This design was run with a modified .lib file in place of the original IHP SG13G2 PDK's. Gate delays, capacitances and power were changed (see the excerpt below), so these are not the results of the original IHP SG13G2. The PDK's .lef, .gds and wire RC files are unchanged.

**config.mk**
```make
export PLATFORM = ihp-sg13g2
export DESIGN_NAME = pipeline_wb_capture_flat
export DESIGN_NICKNAME = d
export VERILOG_FILES = /design/src/rtl/pipeline_wb_capture_if.sv /design/src/rtl/pipeline_wb_capture.sv /design/src/flat_wrapper.sv
export SDC_FILE = /design/constraint.sdc
export NUM_CORES = 2
export LEC_CHECK = 0
export ABC_CLOCK_PERIOD_IN_PS = 22600
export BUFFER_PORTS_ARGS = -buffer_cell sg13g2_buf_4
export CAP_MARGIN = 40
export CORE_UTILIZATION = 47
export DETAILED_ROUTE_END_ITERATION = 6
export LIB_FILES = /design/modified/sg13g2_stdcell_typ_1p20V_25C.lib
export PLACE_DENSITY = 0.65
export SLEW_MARGIN = 20
export SYNTH_ARGS = -nofsm -noshare
export SYNTH_HDL_FRONTEND = slang
export SYNTH_SLANG_ARGS = --single-unit
```
**constraint.sdc**
```tcl
create_clock -name clk -period 22.6 [get_ports clk]
set_input_delay 2.26 -clock clk [delete_from_list [all_inputs] [get_ports clk]]
set_output_delay 2.26 -clock clk [all_outputs]
set_load 0.02 [all_outputs]
```
**src/rtl/pipeline_wb_capture_if.sv**
```systemverilog
// -----------------------------------------------------------------------------
// pipeline_wb_capture_if
// EXE/WB result bus, register read ports and trace drain port of the
// writeback capture block.
// Revision: 1.0
// -----------------------------------------------------------------------------
`default_nettype none

interface pipeline_wb_capture_if #(
  parameter int FIFO_DEPTH = 8,
  parameter int DATA_W     = 32
);
  localparam int c_CNT_W = $clog2(FIFO_DEPTH) + 1;

  logic                wb_valid;
  logic [4:0]          wb_rd;
  logic [DATA_W-1:0]   aluout_EXE_WB;
  logic [4:0]          rs1_addr;
  logic [DATA_W-1:0]   rs1_data;
  logic [4:0]          rs2_addr;
  logic [DATA_W-1:0]   rs2_data;
  logic                trc_valid;
  logic                trc_ready;
  logic [4:0]          trc_rd;
  logic [DATA_W-1:0]   trc_data;
  logic [c_CNT_W-1:0]  trc_count;
  logic                overflow;
  logic [DATA_W-1:0]   sig_out;

  modport master (
    output wb_valid, wb_rd, aluout_EXE_WB, rs1_addr, rs2_addr, trc_ready,
    input  rs1_data, rs2_data, trc_valid, trc_rd, trc_data, trc_count,
           overflow, sig_out
  );

  modport slave (
    input  wb_valid, wb_rd, aluout_EXE_WB, rs1_addr, rs2_addr, trc_ready,
    output rs1_data, rs2_data, trc_valid, trc_rd, trc_data, trc_count,
           overflow, sig_out
  );
endinterface

`default_nettype wire

```
**src/rtl/pipeline_wb_capture.sv**
```systemverilog
// -----------------------------------------------------------------------------
// pipeline_wb_capture
// Commits EXE/WB results into a 32x32 register file with bypassed read ports
// and records every commit in a trace FIFO. Optional macro WB_SIGNATURE_EN
// enables a rotate-xor running signature of committed data on sig_out.
// Revision: 1.0
// -----------------------------------------------------------------------------
`default_nettype none

module pipeline_wb_capture #(
  parameter int FIFO_DEPTH = 8,
  parameter int DATA_W     = 32
) (
  input  wire logic            clk,
  input  wire logic            rst,
  pipeline_wb_capture_if.slave bus
);

  localparam int                 c_PTR_W = $clog2(FIFO_DEPTH);
  localparam int                 c_CNT_W = c_PTR_W + 1;
  localparam logic [c_CNT_W-1:0] c_DEPTH = c_CNT_W'(FIFO_DEPTH);

  logic [DATA_W-1:0]  r_regs      [32];
  logic [4:0]         r_fifo_rd   [FIFO_DEPTH];
  logic [DATA_W-1:0]  r_fifo_data [FIFO_DEPTH];
  logic [c_PTR_W-1:0] r_wr_ptr;
  logic [c_PTR_W-1:0] r_rd_ptr;
  logic [c_CNT_W-1:0] r_count;
  logic               r_overflow;

  logic w_commit;
  logic w_full;
  logic w_valid;
  logic w_pop;
  logic w_push;

  assign w_commit = bus.wb_valid && (bus.wb_rd != 5'd0);
  assign w_full   = (r_count == c_DEPTH);
  assign w_valid  = (r_count != '0);
  assign w_pop    = w_valid && bus.trc_ready;
  // A full FIFO still accepts a push when the head leaves in the same cycle.
  assign w_push   = w_commit && (!w_full || w_pop);

  // Register file; entry 0 is never written and never read.
  always_ff @(posedge clk or posedge rst) begin
    if (rst) begin
      for (int i = 0; i < 32; i++) begin
        r_regs[i] <= '0;
      end
    end else if (w_commit) begin
      r_regs[bus.wb_rd] <= bus.aluout_EXE_WB;
    end
  end

  assign bus.rs1_data = (bus.rs1_addr == 5'd0)                  ? '0 :
                        (w_commit && bus.wb_rd == bus.rs1_addr) ? bus.aluout_EXE_WB :
                                                                  r_regs[bus.rs1_addr];
  assign bus.rs2_data = (bus.rs2_addr == 5'd0)                  ? '0 :
                        (w_commit && bus.wb_rd == bus.rs2_addr) ? bus.aluout_EXE_WB :
                                                                  r_regs[bus.rs2_addr];

  // Trace storage carries no reset; validity is tracked by r_count alone.
  always_ff @(posedge clk) begin
    if (w_push) begin
      r_fifo_rd[r_wr_ptr]   <= bus.wb_rd;
      r_fifo_data[r_wr_ptr] <= bus.aluout_EXE_WB;
    end
  end

  always_ff @(posedge clk or posedge rst) begin
    if (rst) begin
      r_wr_ptr   <= '0;
      r_rd_ptr   <= '0;
      r_count    <= '0;
      r_overflow <= 1'b0;
    end else begin
      if (w_push) begin
        r_wr_ptr <= r_wr_ptr + c_PTR_W'(1);
      end
      if (w_pop) begin
        r_rd_ptr <= r_rd_ptr + c_PTR_W'(1);
      end
      case ({w_push, w_pop})
        2'b10:   r_count <= r_count + c_CNT_W'(1);
        2'b01:   r_count <= r_count - c_CNT_W'(1);
        default: r_count <= r_count;
      endcase
      if (w_commit && !w_push) begin
        r_overflow <= 1'b1;
      end
    end
  end

  assign bus.trc_valid = w_valid;
  assign bus.trc_rd    = r_fifo_rd[r_rd_ptr];
  assign bus.trc_data  = r_fifo_data[r_rd_ptr];
  assign bus.trc_count = r_count;
  assign bus.overflow  = r_overflow;

`ifdef WB_SIGNATURE_EN
  logic [DATA_W-1:0] r_sig;

  // Dropped commits still fold into the signature.
  always_ff @(posedge clk or posedge rst) begin
    if (rst) begin
      r_sig <= '0;
    end else if (w_commit) begin
      r_sig <= {r_sig[DATA_W-2:0], r_sig[DATA_W-1]} ^ bus.aluout_EXE_WB;
    end
  end

  assign bus.sig_out = r_sig;
`else
  assign bus.sig_out = '0;
`endif

endmodule

`default_nettype wire

```
**src/flat_wrapper.sv**
```systemverilog
// flat-port wrapper written by rule: the top's interface ports become plain ports
module pipeline_wb_capture_flat 
#(
  parameter int FIFO_DEPTH = 8,
  parameter int DATA_W     = 32
)
  (clk, rst, bus_wb_valid, bus_wb_rd, bus_aluout_EXE_WB, bus_rs1_addr, bus_rs2_addr, bus_trc_ready, bus_rs1_data, bus_rs2_data, bus_trc_valid, bus_trc_rd, bus_trc_data, bus_trc_count, bus_overflow, bus_sig_out);
  pipeline_wb_capture_if #(.FIFO_DEPTH(FIFO_DEPTH), .DATA_W(DATA_W)) bus_i ();
  input  wire logic clk;
  input  wire logic rst;
  input wire logic [$bits(bus_i.wb_valid)-1:0] bus_wb_valid;
  input wire logic [$bits(bus_i.wb_rd)-1:0] bus_wb_rd;
  input wire logic [$bits(bus_i.aluout_EXE_WB)-1:0] bus_aluout_EXE_WB;
  input wire logic [$bits(bus_i.rs1_addr)-1:0] bus_rs1_addr;
  input wire logic [$bits(bus_i.rs2_addr)-1:0] bus_rs2_addr;
  input wire logic [$bits(bus_i.trc_ready)-1:0] bus_trc_ready;
  output wire logic [$bits(bus_i.rs1_data)-1:0] bus_rs1_data;
  output wire logic [$bits(bus_i.rs2_data)-1:0] bus_rs2_data;
  output wire logic [$bits(bus_i.trc_valid)-1:0] bus_trc_valid;
  output wire logic [$bits(bus_i.trc_rd)-1:0] bus_trc_rd;
  output wire logic [$bits(bus_i.trc_data)-1:0] bus_trc_data;
  output wire logic [$bits(bus_i.trc_count)-1:0] bus_trc_count;
  output wire logic [$bits(bus_i.overflow)-1:0] bus_overflow;
  output wire logic [$bits(bus_i.sig_out)-1:0] bus_sig_out;
  assign bus_i.wb_valid = bus_wb_valid;
  assign bus_i.wb_rd = bus_wb_rd;
  assign bus_i.aluout_EXE_WB = bus_aluout_EXE_WB;
  assign bus_i.rs1_addr = bus_rs1_addr;
  assign bus_i.rs2_addr = bus_rs2_addr;
  assign bus_i.trc_ready = bus_trc_ready;
  assign bus_rs1_data = bus_i.rs1_data;
  assign bus_rs2_data = bus_i.rs2_data;
  assign bus_trc_valid = bus_i.trc_valid;
  assign bus_trc_rd = bus_i.trc_rd;
  assign bus_trc_data = bus_i.trc_data;
  assign bus_trc_count = bus_i.trc_count;
  assign bus_overflow = bus_i.overflow;
  assign bus_sig_out = bus_i.sig_out;
  pipeline_wb_capture #(.FIFO_DEPTH(FIFO_DEPTH), .DATA_W(DATA_W)) u_core (.clk(clk), .rst(rst), .bus(bus_i));
endmodule
```
**ihp-sg13g2_excerpts/config.mk**
```make
# Excerpt of ihp-sg13g2/config.mk
# A value set with ?= is a default, which the design's own settings replace.
export DONT_USE_CELLS += \
sg13g2_lgcp_1 \
sg13g2_sighold \
sg13g2_slgcp_1 \
sg13g2_dfrbp_2
export CORE_MARGIN ?= 17.5
export PLACE_DENSITY ?= 0.65
export MIN_ROUTING_LAYER    ?= Metal2
export MAX_ROUTING_LAYER    ?= Metal5
```
**ihp-sg13g2_excerpts/tech.lef**
```lef
# Excerpt of ihp-sg13g2/lef/sg13g2_tech.lef
LAYER Metal2
  TYPE ROUTING ;
  DIRECTION VERTICAL ;
  PITCH 0.48 ;
  WIDTH 0.20 ;
END Metal2
LAYER Metal3
  TYPE ROUTING ;
  DIRECTION HORIZONTAL ;
  PITCH 0.42 ;
  WIDTH 0.20 ;
END Metal3
LAYER Metal4
  TYPE ROUTING ;
  DIRECTION VERTICAL ;
  PITCH 0.48 ;
  WIDTH 0.20 ;
END Metal4
LAYER Metal5
  TYPE ROUTING ;
  DIRECTION HORIZONTAL ;
  PITCH 0.42 ;
  WIDTH 0.20 ;
END Metal5
# Excerpt of ihp-sg13g2/lef/sg13g2_stdcell.lef
SITE CoreSite
  CLASS CORE ;
  SIZE 0.48 BY 3.78 ;
END CoreSite
```
**ihp-sg13g2_excerpts/setRC.tcl**
```tcl
# Excerpt of ihp-sg13g2/setRC.tcl
# Resistance in kohm and capacitance in pF, per um of wire. Final timing uses extracted values instead.
set_layer_rc -layer Metal2 -resistance 2.53519E-03 -capacitance 1.69121E-04
set_layer_rc -layer Metal3 -resistance 1.54329E-03 -capacitance 1.82832E-04
set_layer_rc -layer Metal4 -resistance 6.31424E-04 -capacitance 1.66454E-04
set_layer_rc -layer Metal5 -resistance 6.84051E-04 -capacitance 8.57431E-05
set_wire_rc -signal -resistance 2.07259E-03 -capacitance 1.73072E-04
set_wire_rc -clock -resistance 2.48603E-03 -capacitance 1.44812E-04
```
**ihp-sg13g2_excerpts/modified/cells.lib**
```liberty
/* modified .lib (not the original values) */
/* An excerpt, not the whole library; the values are the modified ones that the flow read. It holds,
   for a selection of cell families, the type with the most instances after synthesis. Some cells of
   the worst setup path after synthesis are included. Delay tables are given for some arcs of that
   path, cut to the rows and columns near its slews and loads. Where several tables fit an arc's
   edges, the slowest sets its delay; tables that set no delay on this path are left out. The other
   tables are samples, cut to their first index points. Other cells, attributes and tables are
   omitted. */
/* /design/modified/sg13g2_stdcell_typ_1p20V_25C.lib (modified) */
library (sg13g2_stdcell_typ_1p20V_25C) {
  delay_model : table_lookup;
  capacitive_load_unit (1,pf);
  leakage_power_unit : "1pW";
  time_unit : "1ns";
  voltage_unit : "1V";
  input_threshold_pct_fall : 50;
  input_threshold_pct_rise : 50;
  nom_voltage : 1.2;
  output_threshold_pct_fall : 50;
  output_threshold_pct_rise : 50;
  slew_lower_threshold_pct_fall : 20;
  slew_lower_threshold_pct_rise : 20;
  slew_upper_threshold_pct_fall : 80;
  slew_upper_threshold_pct_rise : 80;
  power_lut_template (POWER_7x7ds1) {
    variable_1 : input_transition_time;
    variable_2 : total_output_net_capacitance;
  }
  lu_table_template (TIMING_DELAY_7x7ds1) {
    variable_1 : input_net_transition;
    variable_2 : total_output_net_capacitance;
  }
  power_lut_template (passive_POWER_7x1ds1) {
    variable_1 : input_transition_time;
  }
  cell (sg13g2_a22oi_1) {
    area : 10.8486;
    cell_leakage_power : 83.319;
    pin (Y) {
      direction : "output";
      function : "!((A1*A2)+(B1*B2))";
      timing () {
        related_pin : "A2";
        timing_sense : negative_unate;
        timing_type : combinational;
        when : "(A1 * B1)";
        cell_rise (TIMING_DELAY_7x7ds1) {
          index_1 ("0.0186, 0.0966");
          index_2 ("0.001, 0.0234, 0.039");
          values ( \
            "0.0577079, 0.18064, 0.264743", \
            "0.085951, 0.212394, 0.297017" \
          );
        }
      }
    }
    pin (A1) {
      direction : "input";
      capacitance : 0.0030105;
      rise_capacitance : 0.00298815;
      fall_capacitance : 0.00303285;
    }
    pin (A2) {
      direction : "input";
      capacitance : 0.00300282;
      rise_capacitance : 0.00305265;
      fall_capacitance : 0.002953;
    }
    pin (B1) {
      direction : "input";
      capacitance : 0.00294673;
      rise_capacitance : 0.0030798;
      fall_capacitance : 0.00281368;
    }
    pin (B2) {
      direction : "input";
      capacitance : 0.00292493;
      rise_capacitance : 0.00298643;
      fall_capacitance : 0.00286344;
    }
  }
  cell (sg13g2_and2_1) {
    area : 9.072;
    cell_leakage_power : 94.9509;
    pin (X) {
      direction : "output";
      function : "(A*B)";
      timing () {
        related_pin : "A";
        timing_sense : positive_unate;
        timing_type : combinational;
        cell_rise (TIMING_DELAY_7x7ds1) {
          index_1 ("0.0186, 0.0966");
          index_2 ("0.001, 0.0234");
          values ( \
            "0.0696124, 0.141836", \
            "0.103412, 0.176657" \
          );
        }
      }
    }
    pin (A) {
      direction : "input";
      capacitance : 0.00279682;
      rise_capacitance : 0.00279881;
      fall_capacitance : 0.00279481;
    }
    pin (B) {
      direction : "input";
      capacitance : 0.00278973;
      rise_capacitance : 0.00284845;
      fall_capacitance : 0.00273101;
    }
  }
  cell (sg13g2_buf_1) {
    area : 7.2576;
    cell_leakage_power : 70.6029;
    pin (X) {
      direction : "output";
      function : "A";
    }
    pin (A) {
      direction : "input";
      capacitance : 0.00230866;
      rise_capacitance : 0.00233858;
      fall_capacitance : 0.00227873;
    }
  }
  cell (sg13g2_buf_4) {
    area : 14.5152;
    pin (X) {
      direction : "output";
      function : "A";
      timing () {
        related_pin : "A";
        timing_sense : positive_unate;
        timing_type : combinational;
        cell_rise (TIMING_DELAY_7x7ds1) {
          index_1 ("0.0186, 0.0966");
          index_2 ("0.001, 0.0936");
          values ( \
            "0.0928301, 0.191878", \
            "0.147456, 0.248054" \
          );
        }
      }
    }
    pin (A) {
      direction : "input";
      capacitance : 0.00377619;
      rise_capacitance : 0.00393638;
      fall_capacitance : 0.00361601;
    }
  }
  cell (sg13g2_buf_8) {
    area : 23.5872;
    pin (X) {
      direction : "output";
      function : "A";
      timing () {
        related_pin : "A";
        timing_sense : positive_unate;
        timing_type : combinational;
        cell_rise (TIMING_DELAY_7x7ds1) {
          index_1 ("0.0186, 0.0966, 0.174");
          index_2 ("0.001, 0.1872");
          values ( \
            "0.0731902, 0.168611", \
            "0.122719, 0.21968", \
            "0.154942, 0.254475" \
          );
        }
      }
    }
    pin (A) {
      direction : "input";
      capacitance : 0.0087371;
      rise_capacitance : 0.00888303;
      fall_capacitance : 0.00859117;
    }
  }
  cell (sg13g2_dfrbpq_1) {
    area : 48.9888;
    cell_leakage_power : 387.992;
    pin (Q) {
      direction : "output";
      function : "IQ";
      timing () {
        related_pin : "CLK";
        timing_sense : non_unate;
        timing_type : rising_edge;
        cell_rise (TIMING_DELAY_7x7ds1) {
          index_1 ("0.0186, 0.0966, 0.174");
          index_2 ("0.001, 0.0234, 0.039");
          values ( \
            "0.137555, 0.194969, 0.233087", \
            "0.170617, 0.228538, 0.266758", \
            "0.193206, 0.25102, 0.28923" \
          );
        }
      }
    }
    pin (CLK) {
      direction : "input";
      capacitance : 0.00213265;
      rise_capacitance : 0.0022864;
      fall_capacitance : 0.00195328;
      internal_power () {
        rise_power (passive_POWER_7x1ds1) {
          index_1 ("0.0186, 0.0966, 0.174");
          values ( \
            "0.0106049, 0.0102341, 0.0102594" \
          );
        }
      }
    }
    pin (D) {
      direction : "input";
      capacitance : 0.00109311;
      rise_capacitance : 0.00108534;
      fall_capacitance : 0.00110088;
    }
    pin (RESET_B) {
      direction : "input";
      capacitance : 0.00391673;
      rise_capacitance : 0.00392437;
      fall_capacitance : 0.00391035;
    }
    ff (IQ,IQN) {
      clear : "RESET_B'";
      clocked_on : "CLK";
      next_state : "D";
    }
  }
  cell (sg13g2_inv_1) {
    area : 5.4432;
    cell_leakage_power : 32.1316;
    pin (Y) {
      direction : "output";
      function : "!(A)";
      timing () {
        related_pin : "A";
        timing_sense : negative_unate;
        timing_type : combinational;
        cell_rise (TIMING_DELAY_7x7ds1) {
          index_1 ("0.0186, 0.0966, 0.174");
          index_2 ("0.001, 0.0234, 0.039");
          values ( \
            "0.0213873, 0.0882928, 0.133262", \
            "0.0414267, 0.132474, 0.179236", \
            "0.0514377, 0.167471, 0.219686" \
          );
        }
      }
    }
    pin (A) {
      direction : "input";
      capacitance : 0.00272408;
      rise_capacitance : 0.00277324;
      fall_capacitance : 0.00267492;
    }
  }
  cell (sg13g2_mux2_1) {
    area : 18.144;
    cell_leakage_power : 135.486;
    pin (X) {
      direction : "output";
      function : "(!S*A0)+(S*A1)";
      timing () {
        related_pin : "A1";
        timing_sense : positive_unate;
        timing_type : combinational;
        cell_fall (TIMING_DELAY_7x7ds1) {
          index_1 ("0.0186, 0.0966");
          index_2 ("0.001, 0.0234");
          values ( \
            "0.14549, 0.257652", \
            "0.193013, 0.306656" \
          );
        }
      }
      internal_power () {
        related_pin : "S";
        rise_power (POWER_7x7ds1) {
          index_1 ("0.0186, 0.0966");
          index_2 ("0.001, 0.0234, 0.039");
          values ( \
            "0.0056276, 0.00586357, 0.00588062", \
            "0.00557097, 0.00579497, 0.00583118" \
          );
        }
      }
    }
    pin (A0) {
      direction : "input";
      capacitance : 0.00216883;
      rise_capacitance : 0.00220195;
      fall_capacitance : 0.0021357;
    }
    pin (A1) {
      direction : "input";
      capacitance : 0.00225;
      rise_capacitance : 0.00228298;
      fall_capacitance : 0.00221701;
    }
    pin (S) {
      direction : "input";
      capacitance : 0.00393924;
      rise_capacitance : 0.00397534;
      fall_capacitance : 0.00390314;
    }
  }
  cell (sg13g2_mux4_1) {
    area : 38.1024;
    pin (X) {
      direction : "output";
      function : "(A0*(!S0*!S1))+(A1*(S0*!S1))+(A2*(!S0*S1))+(A3*(S0*S1))";
      timing () {
        related_pin : "S0";
        timing_sense : negative_unate;
        timing_type : combinational;
        when : "(A2 * !A3 * S1)";
        cell_fall (TIMING_DELAY_7x7ds1) {
          index_1 ("0.0966, 0.174");
          index_2 ("0.001, 0.0234");
          values ( \
            "0.351642, 0.472846", \
            "0.389528, 0.5106" \
          );
        }
      }
    }
    pin (A0) {
      direction : "input";
      capacitance : 0.00217027;
      rise_capacitance : 0.00220419;
      fall_capacitance : 0.00213636;
    }
    pin (A1) {
      direction : "input";
      capacitance : 0.0021526;
      rise_capacitance : 0.00218443;
      fall_capacitance : 0.00212077;
    }
    pin (A2) {
      direction : "input";
      capacitance : 0.00216922;
      rise_capacitance : 0.00220178;
      fall_capacitance : 0.00213665;
    }
    pin (A3) {
      direction : "input";
      capacitance : 0.00221739;
      rise_capacitance : 0.00224904;
      fall_capacitance : 0.00218573;
    }
    pin (S0) {
      direction : "input";
      capacitance : 0.00643405;
      rise_capacitance : 0.00766791;
      fall_capacitance : 0.00520018;
    }
    pin (S1) {
      direction : "input";
      capacitance : 0.00391408;
      rise_capacitance : 0.00395717;
      fall_capacitance : 0.00387098;
    }
  }
  cell (sg13g2_nand2_1) {
    area : 7.2576;
    cell_leakage_power : 35.7481;
    pin (Y) {
      direction : "output";
      function : "!(A*B)";
    }
    pin (A) {
      direction : "input";
      capacitance : 0.0024819;
      rise_capacitance : 0.00251777;
      fall_capacitance : 0.00244603;
    }
    pin (B) {
      direction : "input";
      capacitance : 0.00256118;
      rise_capacitance : 0.00266259;
      fall_capacitance : 0.00245977;
    }
  }
  cell (sg13g2_nand4_1) {
    area : 10.8864;
    pin (Y) {
      direction : "output";
      function : "!(A*B*C*D)";
      timing () {
        related_pin : "A";
        timing_sense : negative_unate;
        timing_type : combinational;
        cell_fall (TIMING_DELAY_7x7ds1) {
          index_1 ("0.0186, 0.0966");
          index_2 ("0.001, 0.0234");
          values ( \
            "0.0497137, 0.205503", \
            "0.0724569, 0.234466" \
          );
        }
      }
    }
    pin (A) {
      direction : "input";
      capacitance : 0.00246909;
      rise_capacitance : 0.00249612;
      fall_capacitance : 0.00244204;
    }
    pin (B) {
      direction : "input";
      capacitance : 0.00258889;
      rise_capacitance : 0.002672;
      fall_capacitance : 0.00250577;
    }
    pin (C) {
      direction : "input";
      capacitance : 0.002605;
      rise_capacitance : 0.00269904;
      fall_capacitance : 0.00251096;
    }
    pin (D) {
      direction : "input";
      capacitance : 0.00257943;
      rise_capacitance : 0.00268429;
      fall_capacitance : 0.00247458;
    }
  }
  cell (sg13g2_nor2_1) {
    area : 7.2576;
    cell_leakage_power : 43.1202;
    pin (Y) {
      direction : "output";
      function : "!(A+B)";
      timing () {
        related_pin : "A";
        timing_sense : negative_unate;
        timing_type : combinational;
        cell_rise (TIMING_DELAY_7x7ds1) {
          index_1 ("0.0186, 0.0966, 0.174");
          index_2 ("0.001, 0.0234");
          values ( \
            "0.0562102, 0.231709", \
            "0.0879182, 0.273414", \
            "0.105147, 0.309803" \
          );
        }
      }
    }
    pin (A) {
      direction : "input";
      capacitance : 0.00334475;
      rise_capacitance : 0.0033134;
      fall_capacitance : 0.0033761;
    }
    pin (B) {
      direction : "input";
      capacitance : 0.00321097;
      rise_capacitance : 0.00329205;
      fall_capacitance : 0.00312987;
    }
  }
  cell (sg13g2_o21ai_1) {
    area : 9.072;
    cell_leakage_power : 69.652;
    pin (Y) {
      direction : "output";
      function : "!((A1+A2)*B1)";
      timing () {
        related_pin : "A1";
        timing_sense : negative_unate;
        timing_type : combinational;
        cell_rise (TIMING_DELAY_7x7ds1) {
          index_1 ("0.0186, 0.0966, 0.174");
          index_2 ("0.001, 0.0234, 0.039");
          values ( \
            "0.0695152, 0.232572, 0.344223", \
            "0.0991622, 0.266273, 0.378219", \
            "0.118439, 0.295116, 0.407471" \
          );
        }
      }
      internal_power () {
        related_pin : "B1";
        rise_power (POWER_7x7ds1) {
          index_1 ("0.0186, 0.0966, 0.174");
          index_2 ("0.001, 0.0234");
          values ( \
            "0.00200232, 0.00260952", \
            "0.00182099, 0.00233046", \
            "0.0019963, 0.00215943" \
          );
        }
      }
    }
    pin (A1) {
      direction : "input";
      capacitance : 0.00310183;
      rise_capacitance : 0.00318705;
      fall_capacitance : 0.00301661;
    }
    pin (A2) {
      direction : "input";
      capacitance : 0.00307335;
      rise_capacitance : 0.00324534;
      fall_capacitance : 0.00290137;
    }
    pin (B1) {
      direction : "input";
      capacitance : 0.00295286;
      rise_capacitance : 0.00303565;
      fall_capacitance : 0.00287007;
    }
  }
  cell (sg13g2_or2_1) {
    area : 9.072;
    cell_leakage_power : 52.8517;
    pin (X) {
      direction : "output";
      function : "(A+B)";
      timing () {
        related_pin : "A";
        timing_sense : positive_unate;
        timing_type : combinational;
        cell_rise (TIMING_DELAY_7x7ds1) {
          index_1 ("0.0186, 0.0966, 0.174");
          index_2 ("0.001, 0.0234, 0.039");
          values ( \
            "0.0665127, 0.144362, 0.195613", \
            "0.110366, 0.188833, 0.240147", \
            "0.138646, 0.21814, 0.269405" \
          );
        }
      }
    }
    pin (A) {
      direction : "input";
      capacitance : 0.00246875;
      rise_capacitance : 0.0024593;
      fall_capacitance : 0.00247819;
    }
    pin (B) {
      direction : "input";
      capacitance : 0.00229712;
      rise_capacitance : 0.00234896;
      fall_capacitance : 0.00224527;
    }
  }
  cell (sg13g2_tiehi) {
    area : 7.2576;
    cell_leakage_power : 26.1297;
    pin (L_HI) {
      direction : "output";
      function : "1";
    }
  }
  cell (sg13g2_xor2_1) {
    area : 14.5152;
    cell_leakage_power : 144.157;
    pin (X) {
      direction : "output";
      function : "(A^B)";
      timing () {
        related_pin : "A";
        timing_sense : non_unate;
        timing_type : combinational;
        cell_rise (TIMING_DELAY_7x7ds1) {
          index_1 ("0.0186, 0.0966");
          index_2 ("0.001, 0.0234");
          values ( \
            "0.04933, 0.16016", \
            "0.0733653, 0.187964" \
          );
        }
      }
    }
    pin (A) {
      direction : "input";
      capacitance : 0.0052282;
      rise_capacitance : 0.00529042;
      fall_capacitance : 0.00516596;
    }
    pin (B) {
      direction : "input";
      capacitance : 0.00467341;
      rise_capacitance : 0.00474726;
      fall_capacitance : 0.00459955;
    }
  }
}
```
# results with the modified .lib
Yosys cells after proc, flatten, opt, wreduce, memory -nomap -nowiden. Memories as Yosys holds them, arrays and structs flattened. Cells that the tools add are included.

Register bits after elaboration: 1035. RAM bits: 296. Input port bits: 51. Output and inout bits: 139. Word-level logic and storage cells: 85. Memories: 2.

Add/sub/neg operators: 4. Magnitude comparators: 4. Eq/ne operators: 5. Muxes and demuxes: 16. Bitwise gates (word level): 3. Reductions and logical operators: 15.

Memory list: u_core.r_fifo_data (depth 8, width 32, read ports 1, clocked after memory_dff 0, write ports 1, line pipeline_wb_capture.sv:25) `logic [DATA_W-1:0] r_fifo_data [FIFO_DEPTH];`; u_core.r_fifo_rd (depth 8, width 5, read ports 1, clocked after memory_dff 0, write ports 1, line pipeline_wb_capture.sv:24) `logic [4:0] r_fifo_rd [FIFO_DEPTH];`.

Operators with widths (count): 1024-bit bitwise mux (1); 32-bit binary-select mux with 5-bit select (2); 32-bit 2-to-1 mux (9); 32-bit demux with 5-bit select (1); 6-bit greater-or-equal comparator, second input constant (3); 5-bit NOT with 6-bit output (3); 5-bit equality test (2); 5-bit logical NOT (2); 4-bit one-hot mux with 2 select lines (1); 1-bit logical AND (7); 3-bit by 1-bit adder with 3-bit output, second input constant (2); 6-bit by 1-bit less-than comparator with 1-bit output, second input constant (1); 5-bit nonzero test (1); 4-bit by 1-bit adder with 4-bit output, second input constant (1); 4-bit equality test, second input constant (1); 4-bit nonzero test (1); 4-bit by 1-bit subtractor with 4-bit output, second input constant (1); 2-bit by 1-bit equality test with 1-bit output, second input constant (1); 2-bit equality test, second input constant (1); 1-bit logical NOT (2); 1-bit 2-to-1 mux (2); 2-bit nonzero test (1); 1-bit logical OR (1).

Longest topological paths before layout.
Word-level depth: 6. Gate-level depth with buffers: 11.

Worst setup path after synthesis. OpenSTA, ideal clock, no wires.

Kind: input-to-output. Start: input bus_rs1_addr[0]. End: output bus_rs1_data[2]. Arrival: 3.633 ns. Slack: 16.707 ns. Stages: 8. Buffers on the path: 4. Path through: buf_4 buf_8 buf_8 buf_4 mux4_1 a22oi_1 nand4_1 mux2_1.

Word-level cells in the longest chain between the ends: 6. Elaborated cells between the ends (all ways): 9.

RTL lines: start: declaration (line flat_wrapper.sv:14) `input wire logic [$bits(bus_i.rs1_addr)-1:0] bus_rs1_addr;`; 5-bit NOT with 6-bit output (implied by the code) (line pipeline_wb_capture.sv:57) `r_regs[bus.rs1_addr];`; 32-bit binary-select mux with 5-bit select (line pipeline_wb_capture.sv:57); 32-bit 2-to-1 mux (implied by the code) (2 in series) (line pipeline_wb_capture.sv:57); 32-bit 2-to-1 mux (line pipeline_wb_capture.sv:56) `(w_commit && bus.wb_rd == bus.rs1_addr) ? bus.aluout_EXE_WB :`; 32-bit 2-to-1 mux * (line pipeline_wb_capture.sv:55) `assign bus.rs1_data = (bus.rs1_addr == 5'd0) ? '0 :`; end: declaration (line flat_wrapper.sv:17) `output wire logic [$bits(bus_i.rs1_data)-1:0] bus_rs1_data;`.

Every way passes the cells marked *; elsewhere a longest branch is shown, timed or not. The select of a mux whose other input is x is not followed.

Worst setup path in the final report.
Start: input bus_rs1_addr[0]. End: output bus_rs1_data[14].

The elaborated chain is that of the path after synthesis.

Use of the excerpt's cells after synthesis.
Cells by type: dfrbpq_1 (count 1299, area 63636.5 um2); mux2_1 (count 1218, area 22099.4 um2); mux4_1 (count 466, area 17755.7 um2); o21ai_1 (count 441, area 4000.8 um2); nand2_1 (count 362, area 2627.3 um2); buf_1 (count 229, area 1662.0 um2); nor2_1 (count 163, area 1183.0 um2); buf_4 (count 132, area 1916.0 um2); a22oi_1 (count 102, area 1106.6 um2); buf_8 (count 90, area 2122.8 um2); inv_1 (count 50, area 272.2 um2); and2_1 (count 18, area 163.3 um2); or2_1 (count 15, area 136.1 um2); xor2_1 (count 11, area 159.7 um2); nand4_1 (count 8, area 87.1 um2); tiehi (count 1, area 7.3 um2); other types (22) (count 637, area 6686.1 um2); total (count 5242, area 125621.6 um2).

Slew, load and delay along the worst setup path after synthesis. OpenSTA, ideal clock, no wires.

Kind: input-to-output. Arrival at the input port: 2.2600 ns.

Arcs: buf_4 (pins A->X, edges rise->rise, slew at the input 0.0000 ns, load 0.0290 pF, arc delay 0.1096 ns, arrival at the output 2.3696 ns); buf_8 (pins A->X, edges rise->rise, slew at the input 0.0590 ns, load 0.0766 pF, arc delay 0.1379 ns, arrival at the output 2.5075 ns); buf_8 (pins A->X, edges rise->rise, slew at the input 0.0685 ns, load 0.0677 pF, arc delay 0.1394 ns, arrival at the output 2.6469 ns); buf_4 (pins A->X, edges rise->rise, slew at the input 0.0633 ns, load 0.0693 pF, arc delay 0.1979 ns, arrival at the output 2.8448 ns); mux4_1 (pins S0->X, edges rise->fall, slew at the input 0.1109 ns, load 0.0030 pF, arc delay 0.3692 ns, arrival at the output 3.2140 ns); a22oi_1 (pins A2->Y, edges fall->rise, slew at the input 0.0589 ns, load 0.0025 pF, arc delay 0.0806 ns, arrival at the output 3.2946 ns); nand4_1 (pins A->Y, edges rise->fall, slew at the input 0.0630 ns, load 0.0022 pF, arc delay 0.0713 ns, arrival at the output 3.3659 ns); mux2_1 (pins A1->X, edges fall->fall, slew at the input 0.0609 ns, load 0.0200 pF, arc delay 0.2671 ns, arrival at the output 3.6330 ns).

Arrival: 3.6330 ns. Required time: 20.3400 ns. Slack: 16.7070 ns.

# results with the modified .lib
==> run summary <==
The worst hold path begins at u_core.bus.overflow. The fraction of the yosys area taken by sequential cells came out at about half. The detailed router finished its first iteration with 3,749 violations.

For this run, the detailed router's first-pass iteration total came to 5. TritonCTS built the clock tree. The number of violations of the max-capacitance limit is 0. The mean area per synthesized cell came out at ~24 sq um.

Power spread over the standard cell area amounts to 48.4 nW/um^2. The headroom to the max-slew limit is 34.0%. The level count of the clock H-tree came out at 5. The chip width is 552 microns.

Of the total synthesized cell area, the portion taken by XOR and XNOR cells is 0.220%. The number of buffers on the longest clock path came out at 4. The mux share of post-synthesis cell area is 31.7%. The final setup violation count came out at 0.

The slew at the pin with the worst max-slew slack came out at 1.66 ns. The worst path required time came out at 20.34 ns. STA classifies the critical path startpoint as a primary input. The global router's overall resource usage came out at approximately 13%. The number of rows created at floorplan is 136. The number of buffers inserted during clock tree synthesis is 212. The worst path uses 38.4% of the clock period. The flow ran to the end, but the final reports show violations. Setup repair after global routing left no endpoint under its margin.

The number of different library cells used by synthesis comes to 38. The number of port buffers came out at roughly 160. The path with the worst hold slack has its endpoint at u_core.bus.overflow.

The residual overflow from global routing came out at 0. The synthesized-area fraction occupied by ao, oa, aoi and oai cells is 5.84%. For this run, the slowest stage of the critical path takes 0.57 ns. The post-detailed-route count of antenna-violating nets came out at 0.

The number of hold buffers added after cts is 0. The number of hold violations in the final report came out at 0. The sum of routed wire length over all layers came out at 326,000 microns. The area growth from synthesis to layout is 10.5%. The routability congestion estimate came out at 0.525.

The summed instance area of the synthesized netlist is 126,000 sq um. The share of final-layout standard cells stronger than drive strength 1 came out at ~6.2%. The die area is 305,000 sq um. The critical path is of the primary input to output pin type.

The number of synthesized register bits is 1,299. The area of the placeable core is 266,000 sq um. By area the synthesized netlist is led by sg13g2_dfrbpq_1 (51%), sg13g2_mux2_1 (18%), sg13g2_mux4_1 (14%), sg13g2_o21ai_1 (3.2%), sg13g2_nand2_1 (2.1%). Among the stages of the critical path, the cell type that occurs most often is sg13g2_buf_1. The max-fanout violation count is 1.

The largest individual stage delay along the critical path comes from the cell sg13g2_buf_1. The worst supply voltage drop on vdd came out at 1.00 mV. The post-cts resize count is 0. The basic-gate share of the synthesized area counting and, or, nand and nor cells came out at 5.24%. The shortest clock period the worst path allows after layout is 8.69 ns. The number of antenna violations at the first check in global routing came out at 2.

The kind of cell with the highest combined delay along the critical path is buffers and inverters. Counting instances, the worst hold path has a depth of 1. The slack of the worst reg-to-reg path came out at roughly 20 ns. By area, the combinational part of the netlist is dominated by multiplexers. The path type of the worst min-delay path is flip-flop to flip-flop. The clock transition at the registers of the reported paths is 0.03 ns.

The arrival time of data at the critical path endpoint is 6.43 ns. The synthesized design spends more area on one cell type than any other, namely sg13g2_dfrbpq_1. The I/O pin total came out at 190.

The dominant register cell in the synthesized netlist is sg13g2_dfrbpq_1. The synthesized design devotes to its leading area cell type 50.7% of total area. The root buffer cell is sg13g2_buf_16. The count of inserted antenna diode cells came out at 0. The count of pins over their slew limit came to 0. The maximum number of pins on one net before global-route repair is 17.

The destination of the worst register-to-register timing path is u_core.r_fifo_data[0][10]. The starting utilization of the core area is 47.3%. The logic depth of the worst path, buffers included came out at 13. The timing-limited maximum frequency came out at 115 MHz. The count of cells along the worst register-to-register path came out at 10. The total of warnings raised by yosys came out at 1.

The leakage component of the power came out at 4.39 uW. Counting the fill cells in the layout gives between 10k and 15k. The average wire per standard cell is 52.7 microns.

The worst register-to-register path begins at u_core.bus.trc_count[0]. The placed wire-length estimate after detailed placement is 248,000 microns. The signal on the critical path passes through buf_4 > buf_1 > buf_1 > buf_1 > buf_1 > buf_1 > buf_1 > mux4_1 > nor2_1 > a221oi_1 > mux4_1 > mux2_1 > buf_4. Adding up every negative setup slack in the final design gives 0 ns.

The total buffers and inverters traversed by the critical path is 8. The number of DRC violations after detailed routing is 0. The final reports fail on max-fanout violations. Clock skew on the completed layout was measured at 0.0250 ns. Along the worst path, the maximum fanout reaches 8. In the synthesized netlist, the number of instances is between 5k and 6k. The layout net count came out at 6,226.

The CTS sink count is 1,299. The number of instances in the placed design is 5,961. The number of buffers inserted to repair setup after CTS is 0. Measured along the y axis, the die boundary spans around 550 microns. The wire length of the first global-routing pass came out at 452,000 microns. After detailed routing, the number of vias per cell comes to between 7 and 8. The latest clock arrival within the worst-skew pair came out at 0.61 ns.

The via count of the first global-routing pass is between 40k and 50k. The post-route non-filler standard cell count came out at about 6.2k. The worst setup path is captured at an output pin.

The tap cell count came out at 0. The routed via count came out at 48.6k.
## worst max-delay path by stage
stage,from,endpoint
finish,bus_rs1_addr[0],bus_rs1_data[14]
floorplan,rst,u_core.bus.overflow
global route,bus_rs1_addr[0],bus_rs1_data[14]
CTS,bus_rs1_addr[0],bus_rs1_data[14]
detailed placement,bus_rs1_addr[0],bus_rs1_data[14]
global placement,bus_rs1_addr[0],bus_rs1_data[14]
## flip-flops by register name, indices dropped and copies added, names as in the netlist
signal and count:
u_core.r_wr_ptr 3, u_core.r_rd_ptr 3, u_core.bus.trc_count 4, u_core.bus.overflow 1
u_core.r_fifo_rd 40, u_core.r_fifo_data 256, u_core.r_regs 992
## synthesized netlist by cell type, types with 81 or more instances
master,count
sg13g2_dfrbpq_1,1299
sg13g2_a21oi_1,93
sg13g2_buf_1,229
sg13g2_a22oi_1,102
sg13g2_a221oi_1,84
sg13g2_o21ai_1,441
sg13g2_buf_4,132
sg13g2_nand2_1,362
sg13g2_nand2b_1,81
sg13g2_buf_8,90
sg13g2_mux4_1,466
sg13g2_nor2_1,163
sg13g2_mux2_1,1218
sg13g2_buf_2,182
## kinds of logic (layout without fill, tap and decap cells)
logic type / after synthesis / count (layout)
buf+inv: 692 / 1301
simple gates: 813 / 813
other cells: 2 / 328
compound gates: 733 / 733
mux: 1684 / 1684
flops: 1299 / 1299
xor+xnor: 19 / 19
## routing by layer
layer   vias to the layer above  GRT usage (%)  routed length, microns
Metal5                        -         0.0233                     604
Metal4                       65          0.605                   18200
Metal1                    22400              -                       -
Metal3                     1944           23.5                  157000
Metal2                    24200           30.0                  150000
## cell type report
| type | instances | area, sq um | area share, % |
|---|---|---|---|
| tie cells | 328 | 2380 | 1.72 |
| repair buffers | 1032 | 8630 | 6.22 |
| inverters | 53 | 294 | 0.212 |
| clock buffers | 215 | 9750 | 7.03 |
| multi-input cells | 3249 | 54100 | 39.0 |
| flip-flops and latches | 1299 | 63600 | 45.9 |
| clock inverters | 1 | 10.9 | 0.00785 |
## power breakdown
part           total [uW]  internal (uW)  switching (uW)
combinational        1110            548             562
sequential           4000           3760             244
clock                1600            911             681
total                6710           5220            1490
## per-stage QoR
step	total power, uW	util (%)	cell area [sq um]	hold WS (ns)	setup WS (ns)
floorplan	4830	-	128000	0.234	6.96
global placement	5110	48.6	129000	0.242	14.13
detailed placement	5130	48.6	129000	0.248	13.99
CTS	6700	52.3	139000	0.256	14.03
global route	6930	52.3	139000	0.265	13.78
finish	6710	52.3	139000	0.254	13.91
## cell usage in the layout (no fill, tap or decap), drive strengths merged, types with 32 or more instances in the layout
cell type | synthesis | layout
a221oi | 84 | 84
dfrbpq | 1299 | 1299
nor4 | 36 | 36
mux4 | 466 | 466
a21oi | 94 | 94
tielo | 1 | 32
o21ai | 441 | 441
tiehi | 1 | 296
nor3 | 64 | 64
mux2 | 1218 | 1218
nand2b | 82 | 82
buf | 639 | 1247
nor2 | 168 | 168
inv | 53 | 54
a22oi | 102 | 102
nand2 | 362 | 362
(Power assumes the default switching activity.)
